--- config.mk ---
export PLATFORM = asap7
export DESIGN_NAME = dac_i2s_tx
export DESIGN_NICKNAME = d
export VERILOG_FILES = /design/src/rtl/wm8731_pkg.sv /design/src/rtl/dac_i2s_tx_bclk_gen.sv /design/src/rtl/dac_i2s_tx.sv
export SDC_FILE = /design/constraint.sdc
export NUM_CORES = 1
export LEC_CHECK = 0
export BUFFER_PORTS_ARGS = -buffer_cell BUFx2_ASAP7_75t_R
export CORE_ASPECT_RATIO = 1.75
export CORE_UTILIZATION = 64
export CORNER = WC
export DETAILED_ROUTE_END_ITERATION = 10
export HOLD_SLACK_MARGIN = 3.0
export PLACE_DENSITY = 0.84
export SLEW_MARGIN = 10
export SYNTH_ARGS = -nofsm -noshare
export SYNTH_HDL_FRONTEND = slang
export SYNTH_SLANG_ARGS = --single-unit
--- constraint.sdc ---
# times in ps, capacitances in fF
create_clock -name clk -period 772 [get_ports clk]
set_clock_uncertainty 20 [all_clocks]
set_input_delay 231.6 -clock clk [delete_from_list [all_inputs] [get_ports clk]]
set_output_delay 231.6 -clock clk [all_outputs]
set_load 0.5 [all_outputs]
--- src/rtl/wm8731_pkg.sv ---
// Constants and types shared by the WM8731 audio datapath blocks.
// A stereo frame is 32 bits wide: left sample in the upper half, right sample in the lower half.
package wm8731_pkg;

  localparam int FRAME_W          = 32;
  localparam int HALF_W           = 16;
  localparam int BCLK_DIV_DEFAULT = 4;

  typedef struct packed {
    logic [HALF_W-1:0] left;
    logic [HALF_W-1:0] right;
  } stereo_frame_t;

  typedef enum logic {
    ST_IDLE = 1'b0,
    ST_RUN  = 1'b1
  } tx_state_t;

endpackage

--- src/rtl/dac_i2s_tx_bclk_gen.sv ---
// Bit-clock divider. b_clk toggles every BCLK_DIV clk cycles while run is high.
// rise_evt/fall_evt flag the cycle whose closing edge toggles b_clk, so that
// downstream registers can change on the same edge as b_clk.
module bclk_gen #(
  parameter int BCLK_DIV = wm8731_pkg::BCLK_DIV_DEFAULT
) (
  input  logic clk,
  input  logic rst_n,
  input  logic run,
  output logic b_clk,
  output logic rise_evt,
  output logic fall_evt
);

  localparam logic [7:0] DIV_LAST = 8'(BCLK_DIV - 1);

  logic [7:0] div_cnt;
  logic       tc;

  assign tc       = run && (div_cnt == DIV_LAST);
  assign rise_evt = tc && !b_clk;
  assign fall_evt = tc && b_clk;

  // Held cleared while stopped, so entry into run always starts from count 0.
  always_ff @(posedge clk or negedge rst_n) begin
    if (!rst_n) begin
      div_cnt <= 8'd0;
      b_clk   <= 1'b0;
    end else if (!run) begin
      div_cnt <= 8'd0;
      b_clk   <= 1'b0;
    end else if (tc) begin
      div_cnt <= 8'd0;
      b_clk   <= ~b_clk;
    end else begin
      div_cnt <= div_cnt + 8'd1;
    end
  end

endmodule

--- src/rtl/dac_i2s_tx.sv ---
// Left-justified serializer for the WM8731 DAC port: one-entry holding buffer,
// 32-bit shifter and a two-state run controller driving b_clk, dac_lr_clk and dacdat.
module dac_i2s_tx #(
  parameter int BCLK_DIV = wm8731_pkg::BCLK_DIV_DEFAULT,
  parameter int FRAME_W  = wm8731_pkg::FRAME_W
) (
  input  logic               clk,
  input  logic               rst_n,
  input  logic               en,
  input  logic [FRAME_W-1:0] sample_data,
  input  logic               sample_valid,
  output logic               sample_ready,
  output logic               b_clk,
  output logic               dac_lr_clk,
  output logic               dacdat,
  output logic               underrun,
  output logic               busy
);

  import wm8731_pkg::*;

  localparam logic [4:0] LR_FALL_BIT = 5'(HALF_W);

  tx_state_t          state;
  tx_state_t          state_nxt;
  logic               run;
  logic               rise_evt;
  logic               fall_evt;
  logic [4:0]         bit_cnt;
  stereo_frame_t      buf_q;
  logic               buf_full;
  logic [FRAME_W-1:0] shreg;
  logic [FRAME_W-1:0] load_word;
  logic               accept;
  logic               frame_load;
  logic               frame_end;

  assign run = (state == ST_RUN);

  bclk_gen #(
    .BCLK_DIV (BCLK_DIV)
  ) u_bclk_gen (
    .clk      (clk),
    .rst_n    (rst_n),
    .run      (run),
    .b_clk    (b_clk),
    .rise_evt (rise_evt),
    .fall_evt (fall_evt)
  );

  // Handshake: a word transfers on a clk edge where sample_valid and sample_ready
  // are both high; sample_ready is the registered empty flag of the holding buffer.
  assign sample_ready = ~buf_full;
  assign accept       = sample_valid && !buf_full;

  // bit_cnt wraps to 0 on the rise of bit 31, so the next fall closes the frame.
  assign frame_load = rise_evt && (bit_cnt == 5'd0);
  assign frame_end  = fall_evt && (bit_cnt == 5'd0);
  assign load_word  = buf_full ? buf_q : '0;

  always_ff @(posedge clk or negedge rst_n) begin
    if (!rst_n) begin
      state <= ST_IDLE;
    end else begin
      state <= state_nxt;
    end
  end

  always_comb begin
    state_nxt = state;
    case (state)
      ST_IDLE: if (en) state_nxt = ST_RUN;
      ST_RUN:  if (frame_end && !en) state_nxt = ST_IDLE;
      default: state_nxt = ST_IDLE;
    endcase
  end

  // Buffer: an accept and a frame-start load can share an edge only when the
  // buffer was empty, in which case the load sees zeros and the new word stays.
  always_ff @(posedge clk or negedge rst_n) begin
    if (!rst_n) begin
      buf_q    <= '0;
      buf_full <= 1'b0;
    end else if (accept) begin
      buf_q    <= sample_data;
      buf_full <= 1'b1;
    end else if (frame_load) begin
      buf_full <= 1'b0;
    end
  end

  always_ff @(posedge clk or negedge rst_n) begin
    if (!rst_n) begin
      bit_cnt    <= 5'd0;
      shreg      <= '0;
      dacdat     <= 1'b0;
      dac_lr_clk <= 1'b0;
      underrun   <= 1'b0;
      busy       <= 1'b0;
    end else begin
      busy     <= run || (state_nxt == ST_RUN);
      underrun <= frame_load && !buf_full;
      if (!run) begin
        bit_cnt    <= 5'd0;
        dacdat     <= 1'b0;
        dac_lr_clk <= 1'b0;
      end else if (rise_evt) begin
        bit_cnt <= bit_cnt + 5'd1;
        if (bit_cnt == 5'd0) begin
          dacdat     <= load_word[FRAME_W-1];
          shreg      <= {load_word[FRAME_W-2:0], 1'b0};
          dac_lr_clk <= 1'b1;
        end else begin
          dacdat <= shreg[FRAME_W-1];
          shreg  <= {shreg[FRAME_W-2:0], 1'b0};
          if (bit_cnt == LR_FALL_BIT) dac_lr_clk <= 1'b0;
        end
      end
    end
  end

endmodule

--- asap7_excerpts/config.mk ---
# Excerpt of asap7/config.mk
# The design's config.mk overrides what is set with ?=.
export DONT_USE_CELLS          = *x1p*_ASAP7* *xp*_ASAP7*
export DONT_USE_CELLS          += SDF* ICG*
export PLACE_DENSITY ?= 0.60
export MIN_ROUTING_LAYER       ?= M2
export MIN_CLK_ROUTING_LAYER   ?= M4
export MAX_ROUTING_LAYER       ?= M7
--- asap7_excerpts/tech.lef ---
# Excerpt of asap7/lef/asap7_tech_1x_201209.lef
LAYER M2
  TYPE ROUTING ;
  DIRECTION HORIZONTAL ;
  WIDTH 0.018 ;
  PITCH 0.045 0.036 ;
END M2
LAYER M3
  TYPE ROUTING ;
  DIRECTION VERTICAL ;
  PITCH 0.036 ;
  WIDTH 0.018 ;
END M3
LAYER M4
  TYPE ROUTING ;
  DIRECTION HORIZONTAL ;
  PITCH 0.048 ;
  WIDTH 0.024 ;
END M4
LAYER M5
  TYPE ROUTING ;
  DIRECTION VERTICAL ;
  PITCH 0.048 ;
  WIDTH 0.024 ;
END M5
LAYER M6
  TYPE ROUTING ;
  DIRECTION HORIZONTAL ;
  PITCH 0.064 ;
  WIDTH 0.032 ;
END M6
LAYER M7
  TYPE ROUTING ;
  DIRECTION VERTICAL ;
  PITCH 0.064 ;
  WIDTH 0.032 ;
  TYPE ROUTING ;
  DIRECTION VERTICAL ;
END M7
# Excerpt of asap7/lef/asap7sc7p5t_28_R_1x_220121a.lef
SITE asap7sc7p5t
  CLASS CORE ;
  SIZE 0.054 BY 0.270 ;
END asap7sc7p5t
--- asap7_excerpts/setRC.tcl ---
# Excerpt of asap7/setRC.tcl
# kohm/um and fF/um, for estimates until the routed wires are extracted.
set_layer_rc -layer M2 -resistance 4.62311E-02 -capacitance 1.84542E-01
set_layer_rc -layer M3 -resistance 3.63251E-02 -capacitance 1.53955E-01
set_layer_rc -layer M4 -resistance 2.03083E-02 -capacitance 1.89434E-01
set_layer_rc -layer M5 -resistance 1.93005E-02 -capacitance 1.71593E-01
set_layer_rc -layer M6 -resistance 1.18619E-02 -capacitance 1.76146E-01
set_layer_rc -layer M7 -resistance 1.25311E-02 -capacitance 1.47030E-01
set_wire_rc -signal -resistance 3.23151E-02 -capacitance 1.73323E-01
set_wire_rc -clock -resistance 5.13971E-02 -capacitance 1.44549E-01
--- asap7_excerpts/cells.lib ---
/* Excerpt of the cell library that the flow read, with its values unchanged. Cells: for some kinds
   of gate, the type with the most total area after synthesis. It also covers part of the worst
   setup path after synthesis. Some of that path's arcs have their delay table, with only the index
   points near the path's slews and loads. Of an arc's conditions, only those that set its delay on
   the path are kept. The other tables are samples, cut to their first index points. All files have
   the units and conditions of the first. Everything else is left out. */
/* asap7/lib/NLDM/asap7sc7p5t_AO_RVT_SS_nldm_211120.lib.gz */
library (asap7sc7p5t_AO_RVT_SS_nldm_211120) {
  delay_model : table_lookup;
  capacitive_load_unit (1,ff);
  leakage_power_unit : "1pW";
  time_unit : "1ps";
  voltage_unit : "1V";
  nom_temperature : 100;
  nom_voltage : 0.63;
  operating_conditions (PVT_0P63V_100C) {
    process : 1;
    temperature : 100;
    voltage : 0.63;
  }
  lu_table_template (delay_template_7x7_x1) {
    variable_1 : input_net_transition;
    variable_2 : total_output_net_capacitance;
  }
  cell (AOI21x1_ASAP7_75t_R) {
    area : 0.11664;
    pin (Y) {
      direction : output;
      function : "(!A1 * !B) + (!A2 * !B)";
      timing () {
        related_pin : "B";
        timing_sense : negative_unate;
        timing_type : combinational;
        when : "(A1 * !A2)";
        cell_rise (delay_template_7x7_x1) {
          index_1 ("10, 20");
          index_2 ("0.36, 0.72");
          values ( \
            "14.0341, 16.4854", \
            "17.0664, 19.4792" \
          );
        }
      }
    }
    pin (A1) {
      direction : input;
      capacitance : 1.02945;
    }
    pin (A2) {
      direction : input;
      capacitance : 0.885352;
    }
    pin (B) {
      direction : input;
      capacitance : 1.06635;
    }
  }
}
/* asap7/lib/NLDM/asap7sc7p5t_INVBUF_RVT_SS_nldm_220122.lib.gz */
library (asap7sc7p5t_INVBUF_RVT_SS_nldm_211120) {
  lu_table_template (delay_template_7x7_x1) {
    variable_1 : input_net_transition;
    variable_2 : total_output_net_capacitance;
  }
  cell (BUFx6f_ASAP7_75t_R) {
    area : 0.1458;
    pin (Y) {
      direction : output;
      function : "A";
      timing () {
        related_pin : "A";
        timing_sense : positive_unate;
        timing_type : combinational;
        cell_fall (delay_template_7x7_x1) {
          index_1 ("20, 40");
          index_2 ("2.88, 5.76, 11.52");
          values ( \
            "28.8082, 32.1925, 37.8381", \
            "35.6888, 39.0962, 44.7122" \
          );
        }
      }
    }
    pin (A) {
      direction : input;
      capacitance : 1.11924;
    }
  }
}
/* asap7/lib/NLDM/asap7sc7p5t_OA_RVT_SS_nldm_211120.lib.gz */
library (asap7sc7p5t_OA_RVT_SS_nldm_211120) {
  cell (OA21x2_ASAP7_75t_R) {
    area : 0.10206;
    leakage_power () {
      value : 2495.68;
    }
    pin (Y) {
      direction : output;
      function : "(A1 * B) + (A2 * B)";
    }
    pin (A1) {
      direction : input;
      capacitance : 0.513005;
    }
    pin (A2) {
      direction : input;
      capacitance : 0.542924;
    }
    pin (B) {
      direction : input;
      capacitance : 0.531608;
    }
  }
}
/* asap7/lib/NLDM/asap7sc7p5t_SEQ_RVT_SS_nldm_220123.lib */
library (asap7sc7p5t_SEQ_RVT_SS_nldm_220123) {
  lu_table_template (delay_template_7x7) {
    variable_1 : input_net_transition;
    variable_2 : total_output_net_capacitance;
  }
  power_lut_template (passive_power_template_7x1) {
    variable_1 : input_transition_time;
  }
  cell (DFFASRHQNx1_ASAP7_75t_R) {
    area : 0.37908;
    leakage_power () {
      value : 4004.39;
    }
    pin (QN) {
      direction : output;
      function : "IQN";
      timing () {
        related_pin : "CLK";
        timing_sense : non_unate;
        timing_type : rising_edge;
        cell_fall (delay_template_7x7) {
          index_1 ("5, 10");
          index_2 ("1.44, 2.88, 5.76, 11.52");
          values ( \
            "89.6984, 103.894, 124.444, 157.11", \
            "91.5516, 105.75, 126.286, 158.988" \
          );
        }
      }
    }
    pin (CLK) {
      direction : input;
      capacitance : 0.433982;
      internal_power () {
        when : "(!D * !RESETN * !SETN * !QN)";
        rise_power (passive_power_template_7x1) {
          index_1 ("5, 10, 20");
          values ( \
            "0.212268, 0.210696, 0.208206" \
          );
        }
      }
    }
    pin (D) {
      direction : input;
      capacitance : 0.527811;
    }
    pin (RESETN) {
      direction : input;
      capacitance : 0.704025;
    }
    pin (SETN) {
      direction : input;
      capacitance : 1.02641;
    }
    ff (IQN,IQNN) {
      clear : "!SETN";
      clocked_on : "CLK";
      next_state : "!D";
      preset : "!RESETN";
    }
  }
}
/* asap7/lib/NLDM/asap7sc7p5t_SIMPLE_RVT_SS_nldm_211120.lib.gz */
library (asap7sc7p5t_SIMPLE_RVT_SS_nldm_211120) {
  lu_table_template (delay_template_7x7_x1) {
    variable_1 : input_net_transition;
    variable_2 : total_output_net_capacitance;
  }
  power_lut_template (power_template_7x7_x1) {
    variable_1 : input_transition_time;
    variable_2 : total_output_net_capacitance;
  }
  cell (AND3x1_ASAP7_75t_R) {
    area : 0.08748;
    leakage_power () {
      value : 1507.8;
    }
    pin (Y) {
      direction : output;
      function : "(A * B * C)";
    }
    pin (A) {
      direction : input;
      capacitance : 0.548668;
    }
    pin (B) {
      direction : input;
      capacitance : 0.511133;
    }
    pin (C) {
      direction : input;
      capacitance : 0.510343;
    }
  }
  cell (NOR2x1_ASAP7_75t_R) {
    area : 0.08748;
    leakage_power () {
      value : 1352.53;
    }
    pin (Y) {
      direction : output;
      function : "(!A * !B)";
      internal_power () {
        related_pin : "B";
        rise_power (power_template_7x7_x1) {
          index_1 ("5, 10");
          index_2 ("0.72, 1.44");
          values ( \
            "0.179063, 0.181669", \
            "0.174262, 0.177388" \
          );
        }
      }
    }
    pin (A) {
      direction : input;
      capacitance : 0.940205;
    }
    pin (B) {
      direction : input;
      capacitance : 0.955654;
    }
  }
  cell (OR3x1_ASAP7_75t_R) {
    area : 0.08748;
    pin (Y) {
      direction : output;
      function : "(A) + (B) + (C)";
      timing () {
        related_pin : "C";
        timing_sense : positive_unate;
        timing_type : combinational;
        cell_fall (delay_template_7x7_x1) {
          index_1 ("40, 80, 160");
          index_2 ("0.72, 1.44, 2.88");
          values ( \
            "49.9615, 55.4759, 64.4735", \
            "55.8616, 61.5917, 70.8082", \
            "63.9555, 70.0792, 79.7669" \
          );
        }
      }
    }
    pin (A) {
      direction : input;
      capacitance : 0.549179;
    }
    pin (B) {
      direction : input;
      capacitance : 0.510903;
    }
    pin (C) {
      direction : input;
      capacitance : 0.511424;
    }
  }
  cell (OR5x1_ASAP7_75t_R) {
    area : 0.11664;
    pin (Y) {
      direction : output;
      function : "(A) + (B) + (C) + (D) + (E)";
      timing () {
        related_pin : "E";
        timing_sense : positive_unate;
        timing_type : combinational;
        cell_fall (delay_template_7x7_x1) {
          index_1 ("20, 40");
          index_2 ("0.72, 1.44");
          values ( \
            "73.7134, 80.7947", \
            "76.7967, 83.8743" \
          );
        }
      }
    }
    pin (A) {
      direction : input;
      capacitance : 0.483058;
    }
    pin (B) {
      direction : input;
      capacitance : 0.434739;
    }
    pin (C) {
      direction : input;
      capacitance : 0.433194;
    }
    pin (D) {
      direction : input;
      capacitance : 0.434474;
    }
    pin (E) {
      direction : input;
      capacitance : 0.47167;
    }
  }
}
# Yosys cells after proc, flatten, opt, wreduce, memory -nomap -nowiden
# Cells that the tools add are included.
word_totals:
  reg_bits: 84
  elab_cells: 58
  memories: 0
  output_inout_bits: 6
  mem_bits_ro: 0
  ramBits: 0
  in_bits: 36
  latchBits: 0
op_classes:
  bitwise: 3
  add_sub_neg: 2
  mux: 20
  multipliers: 0
  order_cmp: 0
  n_div: 0
  eq_ne: 5
  n_shift: 0
  reduce_logical: 16
op_table:
  columns: ["cell", "count"]
  rows:
  - ["2-to-1 mux 32 bit", 2]
  - ["2-to-1 mux 8 bit", 2]
  - ["2-to-1 mux 1 bit", 13]
  - ["2-to-1 mux 5 bit", 2]
  - ["adder 8 x 1 -> 8 bit (second input constant)", 1]
  - ["== test 8 x 2 -> 1 bit (second input constant)", 1]
  - ["logical AND 1 bit", 8]
  - ["adder 5 x 1 -> 5 bit (second input constant)", 1]
  - ["== test 5 bit (second input constant)", 1]
  - ["zero test 5 bit", 1]
  - ["!= test 2 x 1 -> 1 bit (second input constant)", 2]
  - ["AND reduction 2 bit", 2]
  - ["zero test 1 bit", 3]
  - ["!= test 3 x 1 -> 1 bit (second input constant)", 1]
  - ["NOT 1 bit", 3]
  - ["case mux 1 bit (2 select lines)", 1]
  - ["nonzero test 2 bit", 1]
  - ["logical OR 1 bit", 1]

# Logic depth before layout (Yosys ltp)
depth:
  word_depth: 8
  mapped_depth: 7

# Modules after synthesis
# Synthesis repeated with hierarchy kept, for this count alone.
unflattened:
  hier_cells: 370
  area_unflattened_um2: 59.778
by_module_without_submodules:
  columns: ["mod", "cells_per_inst", "area_per_inst_um2", "instances"]
  rows:
  - ["dac_i2s_tx", 326, 52.838, 1]
  - ["bclk_gen", 44, 6.940, 1]

# Least setup slack after synthesis
# OpenSTA, ideal clock, no wires.
synth_timing:
  path_kind: "reg-to-reg"
  from: "register u_bclk_gen.div_cnt[1]"
  to: "register dacdat"
  slack_ps: 334.7
  setup_ps: 36.3
  arrival_time_ps: 381.0
  period_less_slack_ps: 437.3
  required_ps: 715.7
  stages_incl_launch_ff: 7
  path_cell_list: "DFFASRHQNx1 > OR3x1 > OR5x1 > BUFx3 > BUFx6f > AO21x1 > AOI21x1"
synth_via:
  elab_chain_len: 4
synth_lines:
  columns: ["element", "line_no", "text"]
  rows:
  - ["start, declared", "dac_i2s_tx_bclk_gen.sv:17", "logic [7:0] div_cnt;"]
  - ["start signal, assigned", "dac_i2s_tx_bclk_gen.sv:36", "div_cnt <= div_cnt + 8'd1;"]
  - ["== test 8 x 2 -> 1 bit", "dac_i2s_tx_bclk_gen.sv:20", "assign tc = run && (div_cnt == DIV_LAST);"]
  - ["logical AND 1 bit", "dac_i2s_tx_bclk_gen.sv:20", null]
  - ["logical AND 1 bit", "dac_i2s_tx_bclk_gen.sv:21", "assign rise_evt = tc && !b_clk;"]
  - ["!= test 2 x 1 -> 1 bit (no line)", null, null]
  - ["end signal, assigned", "dac_i2s_tx.sv:110", "dacdat <= load_word[FRAME_W-1];"]
  - ["end signal, assigned", "dac_i2s_tx.sv:114", "dacdat <= shreg[FRAME_W-1];"]
  - ["end, declared", "dac_i2s_tx.sv:15", "output logic dacdat,"]
# No other way between the ends.
# A chain may end at the register's enable or synchronous reset.

# Worst setup path after layout
layout_timing:
  from: "register buf_full"
  to: "output sample_ready"
layout_via:
  elab_chain_len: 1
layout_lines:
  columns: ["element", "line_no", "text"]
  rows:
  - ["start, declared", "dac_i2s_tx.sv:31", "logic buf_full;"]
  - ["start signal, assigned", "dac_i2s_tx.sv:83", "buf_full <= 1'b0;"]
  - ["start signal, assigned", "dac_i2s_tx.sv:86", "buf_full <= 1'b1;"]
  - ["start signal, assigned", "dac_i2s_tx.sv:88", "buf_full <= 1'b0;"]
  - ["NOT 1 bit", "dac_i2s_tx.sv:53", "assign sample_ready = ~buf_full;"]
  - ["end, declared", "dac_i2s_tx.sv:12", "output logic sample_ready,"]
# No other way between the ends.

# Use of the excerpt's cells after synthesis
synth_cells_by_type:
  columns: ["lib_cell", "count", "area_um2"]
  rows:
  - ["DFFASRHQNx1", 83, 31.464]
  - ["NOR2x1", 54, 4.724]
  - ["OA21x2", 37, 3.776]
  - ["AND3x1", 43, 3.762]
  - ["OR3x1", 34, 2.974]
  - ["BUFx6f", 4, 0.583]
  - ["OR5x1", 4, 0.467]
  - ["AOI21x1", 2, 0.233]
  - ["other types (18)", 174, 12.437]
  - ["all cells", 435, 60.420]

# Worst setup path after synthesis, arc by arc
# OpenSTA, ideal clock, no wires.
synth_path_start:
  path_kind: "reg-to-reg"
  launch_clock_arrival_ps: 0.0
synth_path_arcs:
  columns: ["lib_cell", "pins", "edge_in_out", "in_slew_ps", "load_fF", "arc_delay_ps", "out_arrival_ps"]
  rows:
  - ["DFFASRHQNx1", "CLK->QN", "rise->fall", 0.0, 4.41, 113.0, 113.0]
  - ["OR3x1", "C->Y", "fall->fall", 74.4, 1.99, 64.3, 177.2]
  - ["OR5x1", "E->Y", "fall->fall", 32.4, 0.59, 74.3, 251.6]
  - ["BUFx3", "A->Y", "fall->fall", 24.7, 6.46, 42.0, 293.5]
  - ["BUFx6f", "A->Y", "fall->fall", 28.7, 5.78, 35.2, 328.8]
  - ["AO21x1", "A2->Y", "fall->fall", 17.3, 1.06, 34.1, 362.9]
  - ["AOI21x1", "B->Y", "fall->rise", 19.6, 0.53, 18.1, 381.0]
synth_path_end:
  arrival_time_ps: 381.0
  required_ps: 715.7
  slack_ps: 334.7

==> flow_metrics.env <==
export IMPL_rows=47
export IMPL_worst_setup_path_end_kind="output port"
export IMPL_yosysTopAreaCellShare_pct=52.1
export IMPL_seqCellArea_um2=31.5
export IMPL_avgSynthCellArea_um2=0.139
export IMPL_rsz0062_at_grt="false"
export IMPL_tns_ps=0
export IMPL_synth_warnings=1
export IMPL_worstPathRequired_ps=520
export IMPL_outcome="finished clean"
export IMPL_path_class="flop to output port"
export IMPL_synthCells=435
export IMPL_multi_input_area_um2=23.6
export IMPL_track_usage_pct=9.40
export IMPL_drive_gt1_share_pct=21.9
export IMPL_cts_sinks=83
export IMPL_relSlewSlack_pct=21.6
export IMPL_core_area_um2=92.5
export IMPL_drv_slew=0
export IMPL_first_pass_iters=4
export IMPL_timing_fmax_mhz=1840
export IMPL_cts_max_level=3
export IMPL_start_kind="flop"
export IMPL_grt_max_degree=71
export IMPL_die_area_um2=139
export IMPL_hold_buffers=0
export IMPL_avgRoutedWirePerCell_um=1.56
export IMPL_max_stage_delay_ps=147
export IMPL_final_cell_mix="83 x DFFASRHQNx1, 83 x TIEHIx1, 72 x INVx1"
export IMPL_drc_errors=0
export IMPL_cts_tree="done"
export IMPL_die_h_um=14.9
export IMPL_slowest_stage="DFFASRHQNx1"
export IMPL_arrival_ps=293
export IMPL_vias_per_cell=6.07
export IMPL_layout_nets=587
export IMPL_port_buffers=41
export IMPL_yosysUniqueCellTypes=26
export IMPL_num_io_pins=42
export IMPL_dp_hpwl_um=716
export IMPL_path_delay_family="flip-flops"
export IMPL_num_antenna_cells=0
export IMPL_min_period_ps=545
export IMPL_grt_pass1_vias=3847
export IMPL_cts_buffer_depth=2
export IMPL_grt_overflow_total=0
export IMPL_root_buffer="BUFx4"
export IMPL_worstPathCellList="BUFx2"
export IMPL_cts_buffers=9
export IMPL_hp_class="flop to flop"
export IMPL_yosysTopAreaCell="DFFASRHQNx1"
export IMPL_cp_num_buf_inv=1
export IMPL_hold_violations=0
export IMPL_clkTransAtPathRegs_ps=36
export IMPL_setup_viol=0
export IMPL_layoutNonFillerInstCount=650
export IMPL_seq_area_frac_synth_pct=52.1
export IMPL_p_leak_nw=601
export IMPL_nFillCells=488
export IMPL_synth_area_leaders="DFFASRHQNx1 52%, NOR2x1 7.8%, OA21x2 6.3%"
export IMPL_gp_congestion=0.520
export IMPL_routed_wl_um=1020
export IMPL_dp_cells=634
export IMPL_num_vias=3943
export IMPL_ctsResizeCount=0
export IMPL_netlist_area_um2=60.4
export IMPL_powerDensity_nw_per_um2=6400
export IMPL_drv_cap=0
export IMPL_tightest_slew_ps=251
export IMPL_ys_ff_latch=83
export IMPL_grt_pass1_wl_um=1700
export IMPL_postCtsSetupRepairBufs=0
export IMPL_irDropWorstVdd_mv=1.89
export IMPL_ant_nets=0
export IMPL_drtIter0Drc=87
export IMPL_start_util_pct=65.3
export IMPL_post_route_period_util_pct=70.6
export IMPL_critPathMaxFanout=11
export IMPL_chipWidth_um=9.34
export IMPL_clock_latency_ps=94
export IMPL_area_delta_synth_final_pct=15.9
## where the power goes
part / internal [mW] / leakage [nW] / switching (mW)
clock: 0.0298 / 30.2 / 0.0330
combinational: 0.0961 / 370 / 0.0809
sequential: 0.169 / 202 / 0.0392
total: 0.294 / 601 / 0.153
## cell type report
cell class	count	area share, %
clock buffer	13	2.21
clock inverter	3	0.333
inverter	72	4.50
multi-input combinational	254	33.7
sequential	83	44.9
tap	94	3.91
tie	83	5.18
timing repair buffer	48	5.18
## registers in the layout, indices dropped and copies added (netlist names)
signal / cells
bit_cnt: 5
run: 1
shreg: 31
u_bclk_gen.b_clk: 1
underrun: 1
u_bclk_gen.div_cnt: 8
buf_q: 32
buf_full: 1
dacdat: 1
dac_lr_clk: 1
busy: 1
## Yosys cell counts
cell type	number
AND3x1	43
AND3x2	1
OR3x1	34
OAI21x1	3
INVx1	72
OA21x2	37
NOR3x1	1
OR2x2	8
OA211x2	1
OR4x1	1
TIEHIx1	1
NOR2x1	54
BUFx3	1
OR5x1	4
XNOR2x2	1
NAND2x1	13
BUFx2	20
AO31x2	1
AOI21x1	2
AND4x1	4
XOR2x2	2
AND5x1	2
BUFx6f	4
AO21x1	35
AND2x2	7
DFFASRHQNx1	83
## kinds of logic after synthesis
logic type                share of synthesized area [%]
buffers and inverters                              8.74
DFF                                                52.1
other                                            0.0724
xor gates and xnor gates                          0.796
and+or+nand+nor                                    25.5
AOI/OAI and AO/OA                                  12.9
## stage by stage
step | area (um2) | util (%) | total power, mW | hold slack (ps) | setup slack, ps
2_1_floorplan | 64.0 | - | 0.364 | 79.1 | 335
3_3_place_gp | 68.2 | 73.8 | 0.382 | 82.2 | 239
3_5_place_dp | 68.2 | 73.8 | 0.386 | 82.6 | 239
4_1_cts | 70.0 | 75.7 | 0.448 | 82.9 | 223
5_1_grt | 70.0 | 75.7 | 0.464 | 86.8 | 213
6_report | 70.0 | 75.7 | 0.448 | 83.3 | 227
## path summary, 6_finish.rpt
| kind | startpoint | to | slack [ps] | cells after the start |
|---|---|---|---|---|
| setup reg to reg | bit_cnt[2] | shreg[29] | 231 | 5 |
| hold / removal | buf_q[20] | buf_q[20] | 83 | 2 |
| min in group asynchronous | rst_n | buf_q[9] | 159 | 1 |
| hold reg to reg | buf_q[20] | buf_q[20] | 83 | 2 |
| max in group asynchronous | rst_n | shreg[15] | 394 | 2 |
| setup / recovery | buf_full | sample_ready | 227 | 1 |
## routing by layer
metal  up-vias  track usage, %  wire length (um)
M7           -               0                 0
M2        2148            19.0               336
M3         207            20.4               560
M4          41            2.45                75
M5           0            4.01                44
M6           0               0                 0
M1        1547               -                 -
No activity file was read; power rests on OpenSTA's default activity.
